`src/rtl/frame_dump_pkg.sv`:
```
// Shared types for the frame-window capture scheduler.
package frame_dump_pkg;
  localparam int CNTW_DEF = 32;
  localparam int LENW_DEF = 16;

  typedef enum logic [2:0] {
    IDLE       = 3'd0,
    WAIT_DL    = 3'd1,
    WAIT_START = 3'd2,
    CAPTURE    = 3'd3,
    DONE       = 3'd4
  } state_e;
endpackage

```
`src/rtl/frame_edge_cnt.sv`:
```
// Vsync falling-edge detect and download-gated frame counter.
module frame_edge_cnt
  import frame_dump_pkg::*;
#(
  parameter int CNTW = CNTW_DEF
) (
  input  logic            clk,
  input  logic            rst_n,
  input  logic            vs,
  input  logic            downloading,
  output logic            fe,
  output logic [CNTW-1:0] frame_cnt
);

  logic            vs_q;
  logic            fe_q;
  logic            fe_d;
  logic [CNTW-1:0] cnt_q;
  logic [CNTW-1:0] cnt_d;

  assign fe_d = vs_q & ~vs;

  always_comb begin
    cnt_d = cnt_q;
    if (downloading) begin
      cnt_d = '0;
    end else if (fe_q) begin
      cnt_d = cnt_q + CNTW'(1);
    end
  end

  always_ff @(posedge clk or negedge rst_n) begin
    if (!rst_n) begin
      vs_q  <= 1'b1;
      fe_q  <= 1'b0;
      cnt_q <= '0;
    end else begin
      vs_q  <= vs;
      fe_q  <= fe_d;
      cnt_q <= cnt_d;
    end
  end

  assign fe        = fe_q;
  assign frame_cnt = cnt_q;

endmodule

```
`src/rtl/frame_dump_sched.sv`:
```
// Capture-window scheduler: waits for download end and start frame,
// then issues one snapshot request per frame until len frames are acked.
module frame_dump_sched
  import frame_dump_pkg::*;
#(
  parameter int CNTW = CNTW_DEF,
  parameter int LENW = LENW_DEF
) (
  input  logic            clk,
  input  logic            rst_n,
  input  logic            vs,
  input  logic            downloading,
  input  logic [CNTW-1:0] cfg_start,
  input  logic [LENW-1:0] cfg_len,
  input  logic            arm,
  input  logic            abort,
  output logic [CNTW-1:0] frame_cnt,
  output logic            dump_on,
  output logic            snap_req,
  input  logic            snap_ack,
  output logic            done,
  output logic            overrun,
  output logic            busy
);

  state_e          state_q, state_d;
  logic [CNTW-1:0] start_q, start_d;
  logic [LENW-1:0] len_q, len_d;
  logic [LENW-1:0] rem_q, rem_d;
  logic            dump_q, dump_d;
  logic            req_q, req_d;
  logic            done_q, done_d;
  logic            ovr_q, ovr_d;
  logic            fe;
  logic [CNTW-1:0] cnt_inc;
  logic            ack_ok;

  frame_edge_cnt #(
    .CNTW(CNTW)
  ) u_edge (
    .clk        (clk),
    .rst_n      (rst_n),
    .vs         (vs),
    .downloading(downloading),
    .fe         (fe),
    .frame_cnt  (frame_cnt)
  );

  // Compare against the value the counter takes on this same edge.
  assign cnt_inc = frame_cnt + CNTW'(1);
  assign ack_ok  = snap_ack & req_q;

  always_comb begin
    state_d = state_q;
    start_d = start_q;
    len_d   = len_q;
    rem_d   = rem_q;
    dump_d  = dump_q;
    req_d   = req_q;
    done_d  = done_q;
    ovr_d   = ovr_q;
    if (abort) begin
      state_d = IDLE;
      dump_d  = 1'b0;
      req_d   = 1'b0;
    end else begin
      unique case (state_q)
        IDLE, DONE: begin
          if (arm) begin
            start_d = cfg_start;
            len_d   = cfg_len;
            done_d  = 1'b0;
            ovr_d   = 1'b0;
            state_d = WAIT_DL;
          end
        end
        WAIT_DL: begin
          if (!downloading) state_d = WAIT_START;
        end
        WAIT_START: begin
          if (downloading) begin
            state_d = WAIT_DL;
          end else if (fe && cnt_inc == start_q) begin
            if (len_q == '0) begin
              state_d = DONE;
              done_d  = 1'b1;
            end else begin
              state_d = CAPTURE;
              rem_d   = len_q;
              dump_d  = 1'b1;
              req_d   = 1'b1;
            end
          end
        end
        CAPTURE: begin
          if (downloading) begin
            state_d = WAIT_DL;
            dump_d  = 1'b0;
            req_d   = 1'b0;
          end else if (ack_ok && rem_q == LENW'(1)) begin
            state_d = DONE;
            rem_d   = '0;
            dump_d  = 1'b0;
            req_d   = 1'b0;
            done_d  = 1'b1;
          end else begin
            if (ack_ok) begin
              rem_d = rem_q - LENW'(1);
              req_d = 1'b0;
            end
            // An unacked request at a new frame is flagged, not re-issued.
            if (fe) begin
              if (req_q && !ack_ok) ovr_d = 1'b1;
              req_d = 1'b1;
            end
          end
        end
        default: state_d = IDLE;
      endcase
    end
  end

  always_ff @(posedge clk or negedge rst_n) begin
    if (!rst_n) begin
      state_q <= IDLE;
      start_q <= '0;
      len_q   <= '0;
      rem_q   <= '0;
      dump_q  <= 1'b0;
      req_q   <= 1'b0;
      done_q  <= 1'b0;
      ovr_q   <= 1'b0;
    end else begin
      state_q <= state_d;
      start_q <= start_d;
      len_q   <= len_d;
      rem_q   <= rem_d;
      dump_q  <= dump_d;
      req_q   <= req_d;
      done_q  <= done_d;
      ovr_q   <= ovr_d;
    end
  end

  assign dump_on  = dump_q;
  assign snap_req = req_q;
  assign done     = done_q;
  assign overrun  = ovr_q;
  assign busy     = (state_q != IDLE) && (state_q != DONE);

endmodule

```
`config.mk`:
```
export PLATFORM = ihp-sg13g2
export DESIGN_NAME = frame_dump_sched
export DESIGN_NICKNAME = d
export VERILOG_FILES = /design/src/rtl/frame_dump_pkg.sv /design/src/rtl/frame_edge_cnt.sv /design/src/rtl/frame_dump_sched.sv
export SDC_FILE = /design/constraint.sdc
export NUM_CORES = 1
export LEC_CHECK = 0
export ABC_CLOCK_PERIOD_IN_PS = 4200
export BUFFER_PORTS_ARGS = -buffer_cell sg13g2_buf_2
export CELL_PAD_IN_SITES_DETAIL_PLACEMENT = 1
export CELL_PAD_IN_SITES_GLOBAL_PLACEMENT = 1
export CORE_AREA = 18 18 163 180
export CTS_CLUSTER_DIAMETER = 100
export DETAILED_ROUTE_END_ITERATION = 7
export DIE_AREA = 0 0 181 198
export PLACE_DENSITY_LB_ADDON = 0.08
export SLEW_MARGIN = 0
export SYNTH_ARGS = -nofsm -noshare
export SYNTH_HDL_FRONTEND = slang
export SYNTH_SLANG_ARGS = --single-unit
```
`constraint.sdc`:
```
create_clock -name clk -period 4.2 [get_ports clk]
set_input_delay 0.42 -clock clk [delete_from_list [all_inputs] [get_ports clk]]
set_output_delay 0.42 -clock clk [all_outputs]
set_load 0.01 [all_outputs]
```
Word level (Yosys, flattened, before mapping)
Cells that the tools add are included.
- equality and inequality tests: 26
- add/sub/neg operators: 2
- reduce and logical (&&, ||, !) cells: 21
- bitwise gates (word level): 4
- muxes and demuxes: 43
- operators with widths (cell ; number):
    $mux W16 ; 6
    $mux W32 ; 2
    $add A32 B1 Y32 const B ; 1
    $eq A32 B32 Y1 ; 1
    $pmux W16 S2 ; 1
    $mux W3 ; 8
    $mux W1 ; 21
    $ne A3 B3 Y1 const B ; 7
    $ne A2 B2 Y1 const B ; 9
    $eq A16 B1 Y1 const B ; 1
    $logic_not A16 Y1 ; 1
    $sub A16 B1 Y16 const B ; 1
    $reduce_and A7 Y1 ; 2
    $pmux W3 S4 ; 1
    $reduce_and A5 Y1 ; 2
    $reduce_bool A3 Y1 ; 3
    $ne A4 B4 Y1 const B ; 2
    $reduce_and A8 Y1 ; 1
    $eq A3 B2 Y1 const B ; 2
    $ne A6 B5 Y1 const B ; 1
    $pmux W1 S2 ; 3
    $reduce_bool A2 Y1 ; 3
    $logic_and A1 B1 Y1 ; 4
    $reduce_and A4 Y1 ; 1
    other kinds (10) ; 12
- input bits: 55
- register bits after elaboration: 105
- logic and storage cells: 107
- output and inout bits: 37

Longest topological paths before layout
Gate-level depths: netlist of run 1.
- depth after elaboration: 8
- gate-level depth with buffers: 13
- mapped depth without buffers: 9

Hierarchy
From an unflattened synthesis of run 1, not the netlist that was laid out.
- cell total of the unflattened synthesis: 681
- area, all modules: 11414.2 um^2
- modules (own cells, without submodules) (module ; cells an instance ; instances ; seq. area each (um^2) ; area each (um^2)):
    frame_dump_sched ; 493 ; 1 ; 3478.2 ; 8157.4
    frame_edge_cnt ; 188 ; 1 ; 1665.6 ; 3256.8

Worst setup path before layout of run 1
OpenSTA, ideal clock, no wires.
- kind: register -> register
- from: reg u_edge.cnt_q[10], in the netlist u_edge.frame_cnt[10]
- to: reg rem_q[10]
- clock period less this slack: 1.992 ns
- path slack: 2.208 ns
- setup time: 0.119 ns
- required time: 4.081 ns
- data arrival time: 1.873 ns
- path buffers: 3
- cell stages (with the launch flop): 13
- path through: dfrbpq_1 buf_16 nand4_1 nor2_1 and2_1 buf_2 xnor2_1 nor4_1 nand4_1 nor4_2 buf_8 a21oi_1 a21o_1
- cells in the longest elaborated chain, start to end: 5
- RTL lines (element ; line ; text):
    start, declared ; frame_edge_cnt.sv:18 ; logic [CNTW-1:0] cnt_q;
    start signal, assigned ; frame_edge_cnt.sv:40 ; cnt_q <= cnt_d;
    $add A32 B1 Y32 ; frame_dump_sched.sv:50 ; assign cnt_inc = frame_cnt + CNTW'(1);
    $eq A32 B32 Y1 ; frame_dump_sched.sv:83 ; end else if (fe && cnt_inc == start_q) begin
    $logic_and A1 B1 Y1 ; frame_dump_sched.sv:83 ;
    $ne A2 B2 Y1 (no source line) ; n/a ;
    $reduce_and A7 Y1 (no source line) ; n/a ;
    end signal, assigned ; frame_dump_sched.sv:137 ; rem_q <= rem_d;
    end, declared ; frame_dump_sched.sv:29 ; logic [LENW-1:0] rem_q, rem_d;
Every way passes these cells.
A chain may end at the register's enable or synchronous reset.

Worst setup path in the final report of run 1
- from: reg u_edge.cnt_q[6], in the netlist u_edge.frame_cnt[6]
- to: reg rem_q[7]
Same word-level chain as after synthesis.

==> results of run 1 <==
per-layer routing:
metal	wire (um)	vias up
Metal5	0	-
Metal4	740	0
Metal3	9560	146
Metal2	14700	2527
Metal1	-	2710
synthesized netlist by cell type (8+ instances only):
| library cell | n | area, um^2 |
|---|---|---|
| sg13g2_xnor2_1 | 31 | 450 |
| sg13g2_nor4_1 | 12 | 131 |
| sg13g2_a21o_1 | 14 | 178 |
| sg13g2_mux2_1 | 54 | 980 |
| sg13g2_nor2_1 | 77 | 559 |
| sg13g2_nand2b_1 | 16 | 145 |
| sg13g2_nand4_1 | 25 | 272 |
| sg13g2_o21ai_1 | 42 | 381 |
| sg13g2_and4_1 | 8 | 116 |
| sg13g2_nand2_1 | 60 | 435 |
| sg13g2_nand3_1 | 32 | 290 |
| sg13g2_dfrbpq_1 | 105 | 5140 |
| sg13g2_nor3_1 | 12 | 109 |
| sg13g2_xor2_1 | 36 | 523 |
| sg13g2_buf_1 | 33 | 240 |
| sg13g2_a21oi_1 | 32 | 290 |
| sg13g2_inv_1 | 18 | 98.0 |
| sg13g2_buf_4 | 9 | 131 |
| sg13g2_and2_1 | 12 | 109 |
| sg13g2_nor2b_1 | 11 | 99.8 |
final timing paths:
path,from,slack (ns),to,depth (start not counted)
worst max-delay path,u_edge.frame_cnt[6],1.54,rem_q[7],11
worst min-delay path,vs,0.24,u_edge.vs_q,2
worst max register to register,u_edge.frame_cnt[6],1.54,rem_q[7],11
worst min register to register,u_edge.vs_q,0.24,u_edge.fe,1
max in group asynchronous,rst_n,3.04,start_q[10],5
min in group asynchronous,rst_n,0.33,len_q[1],1
state kept, by name, summed over array words and instances (netlist names):
signal / flops
start_q: 32
u_edge.frame_cnt: 32
len_q: 16
rem_q: 16
state_q: 3
done: 1
dump_on: 1
overrun: 1
snap_req: 1
u_edge.fe: 1
u_edge.vs_q: 1
cells in the final DEF, fill, tap and decap left out, types with 5 or more instances in the layout:
| cell type | instances |
|---|---|
| sg13g2_a21o_1 | 14 |
| sg13g2_a21oi_1 | 32 |
| sg13g2_a221oi_1 | 5 |
| sg13g2_a22oi_1 | 6 |
| sg13g2_and2_1 | 12 |
| sg13g2_and3_1 | 6 |
| sg13g2_and4_1 | 8 |
| sg13g2_buf_1 | 54 |
| sg13g2_buf_16 | 16 |
| sg13g2_buf_2 | 91 |
| sg13g2_dfrbpq_1 | 105 |
| sg13g2_inv_1 | 25 |
| sg13g2_mux2_1 | 54 |
| sg13g2_nand2_1 | 60 |
| sg13g2_nand2b_1 | 16 |
| sg13g2_nand3_1 | 32 |
| sg13g2_nand3b_1 | 5 |
| sg13g2_nand4_1 | 25 |
| sg13g2_nor2_1 | 77 |
| sg13g2_nor2b_1 | 11 |
| sg13g2_nor3_1 | 12 |
| sg13g2_nor4_1 | 12 |
| sg13g2_nor4_2 | 5 |
| sg13g2_o21ai_1 | 42 |
| sg13g2_xnor2_1 | 31 |
| sg13g2_xor2_1 | 36 |
cell families after synthesis:
kind of cell           after synthesis  share of synthesized area [%]
AO/OA/AOI/OAI                      102                           8.93
AND/OR/NAND/NOR                    296                           23.4
XOR/XNOR                            67                           8.43
flip-flops                         105                           44.6
buffers and inverters               74                           6.23
multiplexers                        54                           8.49
final cells by class:
cell class	count	area share, %
multi-input cells	519	43.9
flip-flops and latches	105	39.8
repair buffers	145	9.42
clock buffers	17	5.80
inverters	18	0.758
clock inverters	7	0.295
through the flow:
stage                     power, mW  hold WS, ns  area [um^2]  instances
final                          3.42        0.237        12900        811
after global routing           3.57        0.210        12900        811
after CTS                      3.44        0.216        12900        811
after detailed placement       2.56        0.244        12100        787
after global placement         2.53        0.236        12100        787
after floorplan                2.33        0.214        11500        698
power by group through the flow:
stage | Sequential (mW) | Combinational (mW) | Clock [mW]
3_3_place_gp | 1.88 | 0.644 | 0
3_5_place_dp | 1.89 | 0.667 | 0
5_1_grt | 1.91 | 0.737 | 0.924
4_1_cts | 1.88 | 0.672 | 0.885
2_1_floorplan | 1.81 | 0.521 | 0
6_report | 1.88 | 0.669 | 0.874
==> metrics list, run 1 <==
- Combinational logic is responsible for 19.5% of the overall power.
- Source-to-sink clock delay at the later pin of the worst-skew pair: 0.30 ns
* Critical Path Max Stage Delay: 0.39 ns
- Failing checks: max-fanout violations
- Master cell of the clock root buffer: sg13g2_buf_8
- The region available for standard cell placement spans 22900 um^2.
* Maximum ir drop on the vdd rail: 0.00431 V
- The flow ran to the end, but the final reports show violations.
- Metal2 is the most crowded layer.
* Global-route wire length before repair: 39700 um
* Via count of the first global-routing pass: 5556
- Die width: 181 um
- Cells with a size suffix above 1 make up 15.0% of the layout.
* Post-Synthesis Mean Instance Area: 16.5 um^2
- The area growth from synthesis to layout is 12.0%.
* Highest Clock Rate: 376 MHz
- Summing the sequential cell areas from Yosys gives 44.6% of the chip area.
- Registers are responsible for 54.9% of the overall power.
- TritonCTS built the clock tree.
- Entering global routing, the biggest net connects 17 pins.
- In this run the core area contains 42 standard-cell rows.
- Traced cell by cell, the critical path runs through nand4_1 -> nor3_2 -> and2_1 -> xnor2_1 -> nor4_1 -> nand4_1 -> nor4_2 -> buf_1 -> buf_1 -> a21oi_1 -> a21o_1.
* Metal4 routing resource usage after global routing: 0%
- The number of buffers and inverters on the critical path is 2.
- In this run the tool buffered the top-level ports with 91 buffer cells.
- Multi-input gate area in the final layout: 5680 um^2
- For this run, the total global-route usage over all layers was measured as 9.56%.
* Die height: 198 um
- Cell internal power was estimated by the tool at 2.63 mW.
* Synthesized netlist net count: 753
- In this run, the clock network consumes 25.6% of the power.
- Clock-pin slew was measured on the worst setup and hold paths at 0.03 ns.
* Detail Route Antenna Nets: 0
- The final layout contains routed wiring with a total length of 25000 um.
- In the global route stage, Metal2 resource usage came out at 27.4%.
- Total negative setup slack: 0 ns
- Drc violations: 0
* Tap Count: 0
- At the placement stage, the worst setup path has a slack of 1.55 ns.
- Max transition margin: 83.2%
- Starting Density: 50.3%
- Setup repair after global routing left no endpoint under its margin.
- At the end of the flow the core is filled with cells to 56.4%.
- The number of hold buffers added after CTS was 0.
- Summed over all nets, the half-perimeter wirelength after detailed placement is 19900 um.
- The clock passes through at most 2 buffers.
- In the finished design, the share of the clock period the worst path needs comes to 63.3%.
- Kind of cell with the highest combined delay on the critical path: simple AND/OR/NAND/NOR gates
- The netlist uses 36 different library cells.
- Required time at the worst-slack endpoint: 4.38 ns
- Critical-path maximum fanout: 8
* Register bit count reported by yosys: 105
* Storage cell area: 5140 um^2
* Shortest period the worst path allows: 2.66 ns
- Initial antenna violation count: 0
- In this run the static leakage power is 622 nW.
- STA classifies the critical path endpoint as a flop.
* Vias/cell: 6.64
- Data on the critical path arrives at its endpoint at 2.84 ns.
* Number of nets in the layout: 861
- Die ar.: 35800 um^2
* Worst hold path class: in -> reg
- CTS saw 105 sinks.
- Summed over all nets, the switching power comes to 0.794 mW.
- Across the run, the number of max-cap violations was 0.
- The clock tree synthesis step divided the H-tree into 4 levels.
- Hold violation count in the final report: 0
- Crit path kind: reg -> reg
* Final number of max-transition violations: 0
* Final antenna diode count: 0
- Slowest cell on the critical path: sg13g2_nand4_1
- In this run switching power makes up 23.2% of total power.
* Pins over their fanout limit: 1
- The final route contains 5383 vias.
- Power spread over the standard cell area amounts to 265 nW/um^2.
- For this run, global-route usage on Metal3 was measured as 12.8%.
- STA classifies the critical path startpoint as a flop.
- Total setup violations reported at the end of the flow: 0
- The first detailed-routing pass ran for 4 iterations.
* Post-synth top flop: sg13g2_dfrbpq_1
* Number of buffers inserted to repair setup after CTS: 0
- Routed len/inst: 30.9 um
- In this run, the number of DRC markers left after iteration 0 of detailed routing was 315.
- Between clock sinks in the finished design, the worst skew comes to 0.00704 ns.
* Filler Cell Count: 1516
- Number of warnings issued by yosys: 1
- Final global-route overflow total: 0
- Summing every instance area after synthesis gives 11500 um^2.
* Top-level I/O count: 92
- Number of buffers inserted during clock tree synthesis: 17
- Cell count after synthesis: 698
* Worst-margin pin slew: 0.420 ns
* Number of gates given a new drive strength after cts: 0
- Setup slack closes at 1.54 ns.
- Routability-driven placement finished with a final weighted congestion of 0.497.
No activity file was read; power rests on OpenSTA's default activity.
==> run 2, diff against run 1 <==
ABC_AREA = 1   (was unset)
ABC_CLOCK_PERIOD_IN_PS = 2300   (was 4200)
CORE_AREA = 18 18 172 190   (was 18 18 163 180)
DIE_AREA = 0 0 190 208   (was 0 0 181 198)
clock period = 2.3 ns   (was 4.2 ns; I/O delays follow)
==> metrics list, run 2 <==
- For this run, the number of Yosys warnings is 1.
- The number of antenna diodes in the final layout is 0.
* Most common cell after layout, fill and taps aside: sg13g2_buf_1
* Routability congestion estimate from global placement: 0.501
- Setup violations remaining at the end of the flow were counted as 23.
- At the pin with the least slew margin, the transition time is 0.398 ns.
- sg13g2_dfrbpq_1 takes more of the synthesized area than any other cell.
- Crit path kind: reg -> reg
- The design received a total of 0 well taps at floorplan.
- WL Metal2: 13900 um
- Sequential cells were found to cover 49.4% of the synthesized design area.
- Global-route wire length before repair: 37400 um
- Synthesis handed over a netlist of 682 instances.
- Clock tree from TritonCTS: done
* Setup repair after global routing missed its margin: true
- STA classifies the critical path startpoint as a flop.
- Wire length on Metal4: 244 um
- Worst hold slack across all endpoints: 0.0426 ns
- Clock tree synthesis inserted a total of 17 buffers.
* Placed Area: 12100 um^2
- The clock net in this run drives a total of 105 sinks.
- In this run, synthesis produced a sequential element count of 105.
- Global routing used 8.29% of the available tracks across all layers.
- Portion of the clock cycle consumed by the worst path in the final layout: 125%
- After synthesis, the netlist uses 26 different library cells.
- WP data arrival: 3.05 ns
- Die width: 190 um
- The H-tree was split into 4 levels.
- Sorting the synthesized cells by area gives the leading types as sg13g2_dfrbpq_1 49%, sg13g2_nand2_1 9.4%, sg13g2_o21ai_1 7.7%, sg13g2_mux2_1 4.5%, sg13g2_inv_1 4.2%.
* Max transition margin: 84.1%
* P per Cell Area: 497 nW/um^2
* Overall routed net length: 23900 um
- Required time at the worst-slack endpoint: 2.47 ns
- Hold violation count in the final report: 0
* Mapped Area: 10400 um^2
* Layout cell share with drive strength beyond 1: 22.8%
* Total number of vias: 5223
- Max Clock Skew: 0.0151 ns
- Leakage power total: 787 nW
* Critical-path maximum fanout: 7
- Shortest period the worst path allows: 2.88 ns
- Counting every net in the synthesized netlist gives 737.
* Highest-count cells in the layout ignoring fill and taps: 146 x sg13g2_buf_1, 115 x sg13g2_nand2_1, 108 x sg13g2_buf_2
- From bottom edge to top edge, the die measures 208 um.
* Status: finished with violations
- Number of nets in the layout: 983
- Clock Tree Buf Depth: 2
* Final number of max-transition violations: 0
- In this run the standard cell core region covers 26100 um^2.
- Number of port buffers: 91
- Failing checks: max-fanout violations, negative setup slack
- The number of global-route vias before repair came to 5618.
- Prior to clock tree synthesis, the placed netlist has a worst setup slack of -0.647 ns.
- Routed len/inst: 25.4 um
- Top cells by instance count after synthesis: 135 x sg13g2_nand2_1, 105 x sg13g2_dfrbpq_1, 88 x sg13g2_o21ai_1, 80 x sg13g2_inv_1, 54 x sg13g2_nor2_1
- Final global-route overflow total: 0
* Detail Route Antenna Nets: 0
* Vias/cell: 5.56
- The area growth from synthesis to layout is 27.2%.
* CTS hold repair buffers: 0
* Drc violations: 0
- Wire segments on Metal3 add up to 9760 um in the final route.
* Master cell of the clock root buffer: sg13g2_buf_8
- Entering global routing, the biggest net connects 17 pins.
- Clock transition at path regs: 0.03 ns
* Highest Clock Rate: 348 MHz
- Top-level I/O count: 92
- Among all cell types in the netlist, the one instantiated most often is sg13g2_nand2_1.
* Final HPWL from detailed placement: 18700 um
- Post-synth top flop: sg13g2_dfrbpq_1
- Starting Density: 39.9%
- Final critical-path setup slack: -0.577 ns
- Final design instance area without fill: 13300 um^2
- After the first detailed-routing iteration, the DRC count stood at 227.
- The first detailed-routing pass ran for 5 iterations.
- Source-to-sink clock delay at the later pin of the worst-skew pair: 0.31 ns
* Kind of end point of the critical path: flop
- The number of max-fanout violations in the final report was 1.
* Initial antenna violation count: 0
* Maximum ir drop on the vdd rail: 0.0168 V
* Floorplan row count: 45
- Each instance of the synthesized netlist takes up on average 15.3 um^2.
* Top-area cell type share of the netlist area: 49.4%
- Worst hold path class: in -> reg
- The floorplan step defined a die boundary enclosing 39500 um^2.
- # Max-Cap Violations: 0
-- run 2: changes by cell type in the layout (fill, tap and decap cells not counted), sizes merged, moves of 12 or more --
cell / before / now
mux2: 54 / 26
xor2: 36 / 12
inv: 25 / 88
a21o: 14 / 2
a21oi: 35 / 15
nand2: 61 / 159
and2: 12 / 0
nor2: 80 / 55
buf: 162 / 278
o21ai: 42 / 88
-- run 2: critical path, cell delays in order (launching register included) --
cell and delay (ns):
sg13g2_dfrbpq_2 0.20, sg13g2_nand2_2 0.07, sg13g2_nor3_2 0.10, sg13g2_nand4_1 0.11, sg13g2_buf_2 0.11, sg13g2_nor3_2 0.09, sg13g2_nand4_1 0.19, sg13g2_nor3_2 0.15
sg13g2_nand4_1 0.15, sg13g2_buf_2 0.11, sg13g2_buf_1 0.08, sg13g2_nor2_2 0.07, sg13g2_nand2_2 0.07, sg13g2_nand2_1 0.07, sg13g2_xnor2_1 0.09, sg13g2_nor2_2 0.08
sg13g2_nand2_2 0.06, sg13g2_nor2_2 0.06, sg13g2_nand2_2 0.05, sg13g2_nor2_2 0.05, sg13g2_nand3_1 0.10, sg13g2_nor3_2 0.12, sg13g2_nand2_2 0.08, sg13g2_nand2_2 0.04
sg13g2_and3_2 0.23, sg13g2_buf_2 0.14, sg13g2_nand2_2 0.04, sg13g2_o21ai_1 0.04
-- run 2: worst paths after layout --
path                                            end  cells after the start  slack [ns]                 from
worst max-delay path                       rem_q[8]                     27       -0.58  u_edge.frame_cnt[1]
worst min-delay path                    u_edge.vs_q                      2        0.04                   vs
worst max register to register             rem_q[8]                     27       -0.58  u_edge.frame_cnt[1]
worst min register to register            u_edge.fe                      1        0.23          u_edge.vs_q
max in group asynchronous       u_edge.frame_cnt[7]                      4        1.43                rst_n
min in group asynchronous                  rem_q[1]                      1        0.20                rst_n
-- run 2: area by class of cell --
| cell class | instances | area [um^2] |
|---|---|---|
| clock buffers | 23 | 793 |
| clock inverters | 7 | 38.1 |
| fillers | 1857 | 12900 |
| inverters | 81 | 446 |
| multi-input cells | 468 | 4670 |
| flip-flops and latches | 105 | 5150 |
| repair buffers | 255 | 2150 |
-- run 2: cells by family (layout without fill, tap and decap cells) --
logic type,Yosys count,count (layout),synth area share [%]
DFF,105,105,49.4
and+or+nand+nor,297,297,24.3
xor gates and xnor gates,35,35,4.88
muxes,26,26,4.53
AOI/OAI and AO/OA,110,110,9.73
buffers and inverters,109,366,7.24
-- run 2: per-stage QoR --
| stage | utilization (%) | TNS (ns) | cells | total power, mW |
|---|---|---|---|---|
| floorplan | - | -5.01 | 682 | 4.42 |
| global placement | 46.2 | -11.50 | 887 | 4.85 |
| detailed placement | 46.2 | -13.09 | 887 | 4.90 |
| CTS | 50.0 | -11.42 | 929 | 6.61 |
| global route | 50.7 | -18.97 | 939 | 6.91 |
| finish | 50.7 | -11.84 | 939 | 6.59 |
-- run 2: power breakdown --
group / switching [mW] / internal, mW
Sequential: 0.247 / 3.30
Clock: 0.573 / 1.08
Combinational: 0.752 / 0.637
Total: 1.57 / 5.01
-- run 2: metal layers --
layer / global-route usage [%] / up-vias / part of all wire [%]
Metal1: - / 2805 / -
Metal2: 22.4 / 2366 / 58
Metal3: 12.1 / 52 / 41
Metal4: 0 / 0 / 1.0
Metal5: 0 / - / 0
-- run 2: repair_timing --
action,4_1_cts,5_1_grt
setup buffers,15,15
gates resized for setup,20,27
pin swaps,3,24
endpoints found under the hold margin,0,0
endpoints found under the setup margin,23,28
